===== src/rtl/icache_if.sv =====
// Fetch-side and arbiter-side signals of the instruction cache, bundled.
// The slave modport is the cache's view; master is the surrounding environment.
interface icache_if;
  logic        imemREN;
  logic [31:0] imemaddr;
  logic        ihit;
  logic [31:0] imemload;
  logic        iREN;
  logic [31:0] iaddr;
  logic        iwait;
  logic [31:0] iload;

  modport slave (
    input  imemREN, imemaddr, iwait, iload,
    output ihit, imemload, iREN, iaddr
  );

  modport master (
    output imemREN, imemaddr, iwait, iload,
    input  ihit, imemload, iREN, iaddr
  );
endinterface


===== src/rtl/icache.sv =====
// Direct-mapped, read-only instruction cache with one-word frames.
// A miss issues a single non-abortable memory read, fills the frame, then re-looks-up.
module icache #(
  parameter int NSETS = 16
) (
  input logic      CLK,
  input logic      nRST,
  icache_if.slave  bus
);
  localparam int IDXW = $clog2(NSETS);
  localparam int TAGW = 30 - IDXW;

  localparam logic [0:0] IDLE  = 1'b0;
  localparam logic [0:0] FETCH = 1'b1;

  logic [0:0]      state_q, state_d;
  logic [31:0]     miss_addr_q, miss_addr_d;
  logic            valid_q [NSETS];
  logic [TAGW-1:0] tag_q   [NSETS];
  logic [31:0]     data_q  [NSETS];

  logic [IDXW-1:0] req_idx, miss_idx;
  logic [TAGW-1:0] req_tag, miss_tag;
  logic            hit, fill;
  logic [1:0]      unused_offset;

  assign req_idx       = bus.imemaddr[IDXW+1:2];
  assign req_tag       = bus.imemaddr[31:IDXW+2];
  assign miss_idx      = miss_addr_q[IDXW+1:2];
  assign miss_tag      = miss_addr_q[31:IDXW+2];
  assign unused_offset = bus.imemaddr[1:0];

  always_comb begin
    hit         = (state_q == IDLE) && bus.imemREN && valid_q[req_idx]
                  && (tag_q[req_idx] == req_tag);
    fill        = (state_q == FETCH) && !bus.iwait;
    state_d     = state_q;
    miss_addr_d = miss_addr_q;
    if (state_q == IDLE) begin
      if (bus.imemREN && !hit) begin
        miss_addr_d = {bus.imemaddr[31:2], 2'b00};
        state_d     = FETCH;
      end
    end else if (fill) begin
      // Fill completes regardless of what the datapath presents now.
      state_d = IDLE;
    end
  end

  assign bus.ihit     = hit;
  assign bus.imemload = hit ? data_q[req_idx] : 32'h0;
  assign bus.iREN     = (state_q == FETCH);
  assign bus.iaddr    = (state_q == FETCH) ? miss_addr_q : 32'h0;

  always_ff @(posedge CLK or negedge nRST) begin
    if (!nRST) begin
      state_q     <= IDLE;
      miss_addr_q <= '0;
    end else begin
      state_q     <= state_d;
      miss_addr_q <= miss_addr_d;
    end
  end

  genvar gi;
  generate
    for (gi = 0; gi < NSETS; gi++) begin : g_frame
      logic wr_en;
      assign wr_en = fill && (int'(miss_idx) == gi);

      always_ff @(posedge CLK or negedge nRST) begin
        if (!nRST) begin
          valid_q[gi] <= 1'b0;
        end else if (wr_en) begin
          valid_q[gi] <= 1'b1;
        end
      end

      // Tag/data need no reset: they are only observed behind valid.
      always_ff @(posedge CLK) begin
        if (wr_en) begin
          tag_q[gi]  <= miss_tag;
          data_q[gi] <= bus.iload;
        end
      end
    end
  endgenerate
endmodule

===== src/flat_wrapper.sv =====
// flat-port wrapper written by rule: the top's interface ports become plain ports
module icache_flat 
#(
  parameter int NSETS = 16
)
  (CLK, nRST, bus_imemREN, bus_imemaddr, bus_iwait, bus_iload, bus_ihit, bus_imemload, bus_iREN, bus_iaddr);
  icache_if bus_i ();
  input logic CLK;
  input logic nRST;
  input wire logic [$bits(bus_i.imemREN)-1:0] bus_imemREN;
  input wire logic [$bits(bus_i.imemaddr)-1:0] bus_imemaddr;
  input wire logic [$bits(bus_i.iwait)-1:0] bus_iwait;
  input wire logic [$bits(bus_i.iload)-1:0] bus_iload;
  output wire logic [$bits(bus_i.ihit)-1:0] bus_ihit;
  output wire logic [$bits(bus_i.imemload)-1:0] bus_imemload;
  output wire logic [$bits(bus_i.iREN)-1:0] bus_iREN;
  output wire logic [$bits(bus_i.iaddr)-1:0] bus_iaddr;
  assign bus_i.imemREN = bus_imemREN;
  assign bus_i.imemaddr = bus_imemaddr;
  assign bus_i.iwait = bus_iwait;
  assign bus_i.iload = bus_iload;
  assign bus_ihit = bus_i.ihit;
  assign bus_imemload = bus_i.imemload;
  assign bus_iREN = bus_i.iREN;
  assign bus_iaddr = bus_i.iaddr;
  icache #(.NSETS(NSETS)) u_core (.CLK(CLK), .nRST(nRST), .bus(bus_i));
endmodule

===== config.mk =====
export PLATFORM = asap7
export DESIGN_NAME = icache_flat
export DESIGN_NICKNAME = d
export VERILOG_FILES = /design/src/rtl/icache_if.sv /design/src/rtl/icache.sv /design/src/flat_wrapper.sv
export SDC_FILE = /design/constraint.sdc
export NUM_CORES = 1
export LEC_CHECK = 0
export ABC_CLOCK_PERIOD_IN_PS = 320
export BUFFER_PORTS_ARGS = -buffer_cell BUFx4_ASAP7_75t_R
export CAP_MARGIN = 10
export CORE_ASPECT_RATIO = 1.1
export CORE_UTILIZATION = 50
export CORNER = BC
export CTS_CLUSTER_SIZE = 28
export DETAILED_ROUTE_END_ITERATION = 6
export PLACE_DENSITY = 0.68
export SETUP_SLACK_MARGIN = 15.0
export SYNTH_ARGS = -nofsm -noshare
export SYNTH_HDL_FRONTEND = slang
export SYNTH_SLANG_ARGS = --single-unit

===== constraint.sdc =====
# times in ps, capacitances in fF
create_clock -name CLK -period 320 [get_ports CLK]
set_input_delay 16 -clock CLK [delete_from_list [all_inputs] [get_ports CLK]]
set_output_delay 16 -clock CLK [all_outputs]
set_load 5 [all_outputs]

==> qor.txt, run 1 <==
Status: finished, violations left
Failing checks: negative setup slack
CP Launch Type: flop
PwrDens: 26300 mW/mm^2
Area Overhead vs Synth: 9.40%
Clock Sinks: 975
CTS buffer count: 50
PnR worst setup slack: -90.9 ps
CP Capture Type: output port
Max cap viols: 0
Min Hold Slack: 4.62 ps
Hold depth: 7
Via count: 51820
GRT busiest layer: M2
Routed len/inst: 2.97 um
Fmax: 2430 MHz
Core Footprint: 0.00136 mm^2
Fillcell total: 7005
Reg2reg path depth: 11
Final Cycle Share: 128%
Via density: 8.42
Fin. Hold Viols: 0
Yosys reg bits: 975
Synthesized cell area: 687 um^2
Router iterations before antenna repair: 4
CP Class: flop to output port
TritonCTS clock tree: done
Worst reg2reg startpoint: u_core.tag_q[9][0]$_DFFE_PP_
Starting density of the core: 50.4%
Worst vdd ir: 9.27 mV
Nets: 5826
Pin count of the biggest net entering global routing: 105
Final Setup Violations: 33
Grt M2 use: 34.5%
Mean Syn Cell Area: 0.126 um^2
Relative slew slack: 19.4%
DR DRC count: 0
Maximum level of the CTS H-tree: 2
Clock buffer depth: 3
Post-synth cell types: 43
Hold crit path type: primary input to flop
Worst endpoint required time: 304 ps
First-pass GRT wire length: 26.5 mm
Reg2reg setup slack: 3 ps
GRT overflow: 0
Vias in the first global route: 44350
Grt M3 use: 28.6%
Total die area: 0.00153 mm^2
Place WS: -29.5 ps
Crit Reg-Reg Endpoint: u_core.miss_addr_q[5]$_DFFE_PN0P_
GR M4 Demand/Resource: 2.20%
DRT iter0 DRCs: 1460
Asr flop ratio synth: 4.82%
Top-Level Pins: 134
Crit path DAT: 395 ps
Die X: 37.4 um
Slew at the pin with the worst max-slew slack: 258 ps
I/O Buffers: 129
Mapped Cells: 5467
Worst-Skew Late Latency: 87 ps
Placer Congestion: 0.600
Tot GR Track Use: 13.8%
Hold EP: u_core.miss_addr_q[6]$_DFFE_PN0P_
Die H: 40.9 um
DP HPWL: 11.0 mm
Sequential area share after synthesis: 42.0%
Post-route ant nets: 0
Slew Limit Fails: 0
Synth Flop Type: DFFHQNx1
Fin crit period: 411 ps
Leakage: 478 nW
FP Rows: 143
Root Driver: BUFx8
Min-delay src: bus_imemaddr[6]
Synthesis Warnings: 1
Clk_skew: 11.4 ps
Max FO, Critical Path: 15
Ant diodes: 0
RSZ-0062 raised after global routing: true
Post-Route WL: 18.3 mm
Worst-path clk slew: 23 ps
Layout cell share with drive strength beyond 1: 27.6%
-- cells in the mapped netlist, types with 14 or more instances --
cell type | number | area (um^2)
OR3x1 | 123 | 10.8
NOR2x1 | 368 | 32.2
OAI22x1 | 30 | 4.37
OR2x2 | 14 | 1.22
AND4x1 | 14 | 1.43
OA211x2 | 446 | 52.0
AND2x2 | 136 | 11.9
INVx1 | 446 | 19.5
OR4x1 | 15 | 1.53
NAND3x1 | 17 | 2.73
DFFASRHQNx1 | 47 | 17.8
AND3x1 | 539 | 47.2
NAND2x1 | 540 | 47.2
OAI21x1 | 15 | 1.75
AOI21x1 | 345 | 40.2
AO21x1 | 698 | 61.1
DFFHQNx1 | 928 | 271
BUFx3 | 27 | 2.36
BUFx2 | 522 | 38.1
OA21x2 | 117 | 11.9
-- kinds of logic (layout without fill, tap and decap cells) --
kind of cell	after synthesis	count (layout)	synth area share, %
AND/OR/NAND/NOR	1785	1785	23.1
AO/OA/AOI/OAI	1694	1694	25.9
buffers and inverters	1003	1285	8.86
flip-flops	975	975	42.0
XOR/XNOR	8	8	0.187
other	2	49	0.0127
-- layout by cell type (no fill, tap or decap), types with 6 or more instances in the layout --
cell type and instances:
AOI221x1 8, BUFx4f 11, AO33x2 6, INVx3 8, BUFx16f 45, AO21x1 698, OAI21x1 15, OR4x1 15
OA21x2 117, AND5x1 10, BUFx2 302, TIEHIx1 47, INVx1 444, AND4x1 12, OA33x2 10, NAND3x1 17
BUFx12 8, OAI22x1 30, AND2x2 131, AOI21x1 345, DFFASRHQNx1 47, BUFx3 224, XNOR2x2 7, BUFx6f 130
OR2x2 14, AOI22x1 8, OR3x1 123, AND3x1 535, NAND2x1 531, DFFHQNx1 928, NAND2x2 9, OA211x2 446
BUFx4 96, NOR2x1 367
-- flip-flops by register name (all words and copies together), names as in the netlist --
name                count
u_core.data_q         512
u_core.miss_addr_q     30
u_core.valid_q         16
u_core.tag_q          416
u_core.bus.iREN         1
-- per-layer routing --
layer  wire length (um)  up-vias
M1                    -    19006
M2                 6840    28870
M3                 8930     3694
M4                 2190      248
M5                  315        2
M6                    2        0
M7                    0        -
-- critical path: stages (launching register included) --
cell,delay [ps]
DFFHQNx1,44
NAND2x1,7
OA211x2,26
OR3x1,26
NAND3x1,13
AND4x1,28
AND5x1,29
AND5x1,32
AND4x2,35
BUFx6f,21
OA21x2,21
BUFx6f,14
-- layout make-up --
cell class	instances	area (um^2)	share of cell area, %
inverters	448	19.7	2.62
tie cells	49	2.14	0.285
flip-flops and latches	975	288	38.3
repair buffers	747	70.2	9.34
multi-input cells	3487	339	45.1
well taps	358	10.4	1.39
clock inverters	12	1.72	0.229
clock buffers	78	20.3	2.70
-- power breakdown --
group	total [W]	switching, W	internal [W]	leakage [nW]
sequential	0.0102	0.00160	0.00862	142
combinational	0.00602	0.00266	0.00336	314
clock	0.00352	0.00170	0.00182	21.1
total	0.0198	0.00595	0.0138	478
-- through the flow --
stage / area, um^2 / total power [W] / cells / util (%) / setup TNS [ps]
2_1_floorplan: 690 / 0.0152 / 5514 / - / 0
6_report: 752 / 0.0198 / 6154 / 55.2 / -2859
5_1_grt: 752 / 0.0202 / 6154 / 55.2 / -3010
4_1_cts: 750 / 0.0197 / 6143 / 55.0 / -2924
3_3_place_gp: 706 / 0.0161 / 5758 / 51.8 / -1365
3_5_place_dp: 706 / 0.0161 / 5758 / 51.8 / -1558
-- what timing repair did --
item	in CTS	in global routing
setup buffers	1	9
pin swaps	0	9
endpoints found under the setup margin	33	43
gates resized for setup	31	45
hold endpoints to repair	590	0
hold buffers	294	0
gates cloned	0	2
-- how the worst max path moves through the flow --
stage / slack (ps) / endpoint / startpoint
final: -91 / bus_imemload[24] / u_core.tag_q[11][24]$_DFFE_PP_
after global routing: -95 / bus_imemload[24] / u_core.tag_q[13][25]$_DFFE_PP_
after CTS: -93 / bus_imemload[12] / u_core.tag_q[5][23]$_DFFE_PP_
after detailed placement: -30 / bus_imemload[9] / bus_imemaddr[2]
after global placement: -26 / bus_imemload[10] / bus_imemaddr[2]
after floorplan: 14 / bus_imemload[10] / bus_imemaddr[2]
Power figures use the tool's default switching activity.
==> inputs of run 2 (changes only) <==
- ABC_AREA: default -> 1
==> run 2 against run 1 <==
Compared with the run above:
- final area grew 9.2%
- sequential power is essentially flat
- die area increased by 6.6%
- routed wire length is 5.0% lower
- the run still ends with negative setup slack unresolved
==> qor.txt, run 2 <==
Worst-path clk slew: 16 ps
Dpl cell area: 762 um^2
Root Driver: BUFx8
Mean Syn Cell Area: 0.124 um^2
Router iterations before antenna repair: 5
Reg2reg path depth: 20
Synthesized cell area: 736 um^2
Overall power: 0.0209 W
Layout Cells excl Fill: 6788
Failing checks: negative setup slack
Worst endpoint required time: 304 ps
Total die area: 0.00163 mm^2
Hold EP: u_core.miss_addr_q[25]$_DFFE_PN0P_
Final Core Density: 56.3%
Max cap viols: 0
Slew at the pin with the worst max-slew slack: 244 ps
Placer Congestion: 0.566
Reg2reg setup slack: 9 ps
Fin crit period: 374 ps
Worst reg2reg startpoint: u_core.tag_q[4][7]$_DFFE_PP_
Place WS: -17.6 ps
Min-delay src: bus_imemaddr[25]
Clock buffer depth: 3
Most common cell after layout, fill and taps aside: AO21x1
CP Launch Type: flop
Synthesis Warnings: 1
Post-Route WL: 17.4 mm
RSZ-0062 raised after global routing: true
Clock Sinks: 975
Vias in the first global route: 46150
Routed len/inst: 2.56 um
I/O Buffers: 129
Core Footprint: 0.00146 mm^2
First-pass GRT wire length: 26.1 mm
Sequential area share after synthesis: 39.2%
Max FO, Critical Path: 7
Ant diodes: 0
PwrDens: 25400 mW/mm^2
Crit path DAT: 358 ps
Most frequent cells in the layout: AO21x1 (998), DFFHQNx1 (928), NAND2x1 (916)
Area Overhead vs Synth: 11.6%
Tot GR Track Use: 12.5%
DR DRC count: 0
Die X: 38.6 um
Asr flop ratio synth: 4.82%
Biggest regs: u_core.data_q: 512 flops, u_core.tag_q: 416 flops, u_core.miss_addr_q: 30 flops
Area occupied by multi-input gates: 391 um^2
GRT overflow: 0
FP Rows: 148
Worst vdd ir: 9.31 mV
TritonCTS clock tree: done
Most frequent cell after synthesis: AO21x1
Synth Flop Type: DFFHQNx1
Placed cells: 6341
Synth top area share: 36.8%
PnR worst setup slack: -54.4 ps
DRT iter0 DRCs: 790
Relative slew slack: 23.9%
Via count: 52390
Fillcell total: 7524
Clk_skew: 12.4 ps
Die H: 42.2 um
Yosys reg bits: 975
Starting density of the core: 50.4%
Pin count of the biggest net entering global routing: 106
CP Capture Type: output port
Fmax: 2670 MHz
Final instance area: 821 um^2
Nets: 6443
Layout cell share with drive strength beyond 1: 27.5%
Final Setup Violations: 33
Fin. Hold Viols: 0
Worst-Skew Late Latency: 88 ps
Mapped Cells: 5928
Reg area: 288 um^2
Final Cycle Share: 117%
Maximum level of the CTS H-tree: 2
Crit Reg-Reg Endpoint: u_core.miss_addr_q[16]$_DFFE_PN0P_
CTS buffer count: 51
Hold crit path type: primary input to flop
Post-route ant nets: 0
Max reg flops: 512
Status: finished, violations left
Hold depth: 7
Top-Level Pins: 134
DP HPWL: 11.0 mm
Post-synth cell types: 38
Slew Limit Fails: 0
Most frequent cells after synthesis: AO21x1 (998), NAND2x1 (957), DFFHQNx1 (928)
CP Class: flop to output port
Leading area contributor after synthesis: DFFHQNx1
Via density: 7.72
Leakage: 507 nW
Reg with most FFs: u_core.data_q
Synth top area cells: DFFHQNx1 (37%), AO21x1 (12%), NAND2x1 (11%)
run 2: cell count changes in the layout (fill, tap and decap cells not counted), moves of 123 or more:
cell	before	now
OA21x2	117	596
OAI21x1	15	266
AND3x1	535	39
NAND2x1	531	916
AO21x1	698	998
OR3x1	123	0
OA211x2	446	4
NOR2x1	367	616
run 2: worst max-delay path, stage by stage (launching register included):
cell	delay, ps
DFFHQNx1	43
NOR2x1	12
OAI21x1	11
INVx1	11
NOR2x1	11
OAI21x1	11
AOI21x1	11
NOR2x1	20
AOI211x1	20
NAND3x2	26
BUFx3	20
BUFx12f	14
NOR3x1	21
BUFx6f	18
run 2: cells by family after synthesis:
| group | share of synthesized area (%) |
|---|---|
| AO/OA/AOI/OAI | 30.0 |
| XOR/XNOR | 0.109 |
| buffers and inverters | 8.31 |
| flip-flops | 39.2 |
| other | 0.0119 |
| AND/OR/NAND/NOR | 22.3 |
run 2: per-layer routing:
layer / track usage (%) / routed length [um]
M7: 0 / 0
M6: 0 / 0
M3: 25.7 / 8540
M2: 31.9 / 6960
M4: 1.54 / 1630
M5: 1.44 / 247
run 2: timing repair:
item	CTS	global route
endpoints found under the hold margin	592	0
setup buffers	30	20
pin swaps	42	24
setup endpoints to repair	33	53
hold buffers	299	0
gates resized for setup	102	104
gates cloned	1	2
run 2: cell type report:
type                       count  area share, %
clock buffer                  83           2.69
clock inverter                12          0.259
inverter                     424           2.30
multi-input combinational   4021           47.6
sequential                   975           35.1
tap                          371           1.32
tie                           49          0.261
timing repair buffer         853           10.4
run 2: worst max-delay path by stage:
stage / endpoint / depth (start not counted) / startpoint / slack (ps)
floorplan: bus_imemload[12] / 14 / bus_imemaddr[2] / 53
global placement: bus_imemload[27] / 15 / bus_imemaddr[2] / -16
detailed placement: bus_imemload[3] / 15 / bus_imemaddr[2] / -18
CTS: bus_imemload[9] / 14 / u_core.tag_q[9][5]$_DFFE_PP_ / -52
global route: bus_imemload[29] / 15 / u_core.tag_q[15][9]$_DFFE_PP_ / -70
finish: bus_imemload[26] / 13 / u_core.tag_q[6][23]$_DFFE_PP_ / -54
run 2: metrics by stage:
stage	TNS, ps	hold slack (ps)
final	-1517	5.43
after global routing	-2063	1.76
after CTS	-1549	0.348
after detailed placement	-504	32.2
after global placement	-472	31.9
after floorplan	0	-0.903
run 2: report_power, final:
group	leakage (nW)	internal, W	total [W]	switching (W)
sequential	140	0.00849	0.0100	0.00156
clock	23.2	0.00200	0.00372	0.00172
combinational	344	0.00407	0.00710	0.00303
==> inputs of run 3 (changes only) <==
- CELL_PAD_IN_SITES_DETAIL_PLACEMENT: default -> 0
- CELL_PAD_IN_SITES_GLOBAL_PLACEMENT: default -> 1
- PLACE_DENSITY: 0.68 -> 0.82
==> run 3 against run 2 <==
Compared with the run above:
- the run still ends with negative setup slack unresolved
- sequential share of layout area increased by 0.35 points
- fmax up 0.50%
- hold slack better by 0.79 ps
- routed wire length down 1.0%
- via count down 1.1%
- critical path depth is 3 higher
- sequential power about the same
- register-to-register slack about the same
- first-iteration DRC count rose by 3.0%
- non-clock buffer count decreased by 44
- final cell count decreased by 0.63%
- power fell by 0.98%
==> qor.txt, run 3 (synthesis gave the netlist of run 2 again) <==
Relative slew slack: 21.2%
Fin. Hold Viols: 0
Failing checks: negative setup slack
Vias in the first global route: 45744
Post-route ant nets: 0
Top-Level Pins: 134
Clock buffer depth: 3
Most frequent cells in the layout: AO21x1 (998), DFFHQNx1 (928), NAND2x1 (924)
Biggest regs: u_core.data_q: 512 flops, u_core.tag_q: 416 flops, u_core.miss_addr_q: 30 flops
Via density: 7.68
DP HPWL: 11.1 mm
Maximum level of the CTS H-tree: 2
Ant diodes: 0
First-pass GRT wire length: 25.8 mm
Final TNS setup: -1551 ps
Hold crit path type: primary input to async pin
Placed cells: 6327
Worst-Skew Late Latency: 87 ps
Reg with most FFs: u_core.data_q
Layout Cells excl Fill: 6745
GR M4 Demand/Resource: 1.78%
Status: finished, violations left
Final Setup Violations: 33
CP Launch Type: flop
Worst endpoint required time: 304 ps
Grt M3 use: 25.9%
CTS buffer count: 51
Fillcell total: 7634
PwrDens: 25400 mW/mm^2
Die H: 42.2 um
Worst-path clk slew: 17 ps
GRT busiest layer: M2
Dpl cell area: 761 um^2
Area Overhead vs Synth: 10.5%
Routed len/inst: 2.55 um
Tot GR Track Use: 12.4%
Fin crit period: 373 ps
Fmax: 2680 MHz
Pin count of the biggest net entering global routing: 67
Nets: 6399
PnR worst setup slack: -52.6 ps
Grt M2 use: 31.0%
Max cap viols: 0
Overall power: 0.0207 W
Total die area: 0.00163 mm^2
Post-Route WL: 17.2 mm
I/O Buffers: 129
Max FO, Critical Path: 7
DRT iter0 DRCs: 814
Starting density of the core: 50.4%
Reg area: 288 um^2
Clock Sinks: 975
CP Capture Type: output port
Die X: 38.6 um
Crit path DAT: 357 ps
Final instance area: 813 um^2
Router iterations before antenna repair: 4
Layout cell share with drive strength beyond 1: 26.7%
TritonCTS clock tree: done
Place WS: -17.6 ps
Max reg flops: 512
GRT overflow: 0
Slew Limit Fails: 0
Core Footprint: 0.00146 mm^2
Slew at the pin with the worst max-slew slack: 252 ps
DR DRC count: 0
Root Driver: BUFx8
Area occupied by multi-input gates: 389 um^2
FP Rows: 148
Worst vdd ir: 7.59 mV
Leakage: 503 nW
Final Cycle Share: 116%
Clk_skew: 11.6 ps
Most common cell after layout, fill and taps aside: AO21x1
Placer Congestion: 0.572
Via count: 51796
RSZ-0062 raised after global routing: true
CP Class: flop to output port
run 3: per-stage QoR:
step	hold slack [ps]	util (%)
2_1_floorplan	-0.903	-
3_3_place_gp	31.2	52.2
3_5_place_dp	29.8	52.2
4_1_cts	0.00676	55.4
5_1_grt	1.80	55.7
6_report	6.22	55.7
run 3: what timing repair did:
action	4_1_cts	5_1_grt
endpoints found under the hold margin	593	0
gates resized for setup	49	101
endpoints found under the setup margin	33	57
pin swaps	20	30
hold buffers	294	0
setup buffers	10	16
gates cloned	1	1
run 3: layer usage:
metal  wire [um]  up-vias
M4          1540      172
M5           205        4
M6             3        2
M7            15        -
M1             -    19999
M3          8520     2464
M2          6910    29155
run 3: final timing paths:
| path | from | to | slack (ps) | depth (start not counted) |
|---|---|---|---|---|
| setup reg to reg | u_core.tag_q[9][11]$_DFFE_PP_ | u_core.miss_addr_q[27]$_DFFE_PN0P_ | 9 | 18 |
| hold reg to reg | u_core.valid_q[5]$_DFFE_PN0P_ | u_core.valid_q[5]$_DFFE_PN0P_ | 36 | 1 |
| hold / removal | nRST | u_core.miss_addr_q[13]$_DFFE_PN0P_ | 6 | 5 |
| setup / recovery | u_core.tag_q[15][9]$_DFFE_PP_ | bus_ihit | -53 | 16 |
| max in group asynchronous | nRST | u_core.valid_q[11]$_DFFE_PN0P_ | 236 | 5 |
| min in group CLK | bus_imemaddr[8] | u_core.miss_addr_q[8]$_DFFE_PN0P_ | 6 | 7 |
run 3: area by class of cell:
cell class / instances / share of cell area [%]
multi-input cells: 4021 / 47.8
flip-flops and latches: 975 / 35.5
repair buffers: 809 / 9.98
clock buffers: 81 / 2.61
inverters: 424 / 2.33
well taps: 371 / 1.33
tie cells: 49 / 0.264
clock inverters: 15 / 0.181
run 3: worst max-delay path: stages, from the launching register on:
cell and delay (ps):
DFFHQNx1 42, INVx1 10, NAND2x1 8, AOI21x1 10
NOR2x1 15, INVx1 10, NAND2x1 8, AOI21x1 10
NOR2x1 14, INVx1 9, AND4x1 30, NAND3x2 9
BUFx6f 15, BUFx6f 15, BUFx12f 12, NOR2x1 11
BUFx4 22
run 3: where the power goes:
group / switching, W / internal (W)
sequential: 0.00157 / 0.00849
clock: 0.00169 / 0.00190
combinational: 0.00299 / 0.00402
total: 0.00625 / 0.0144
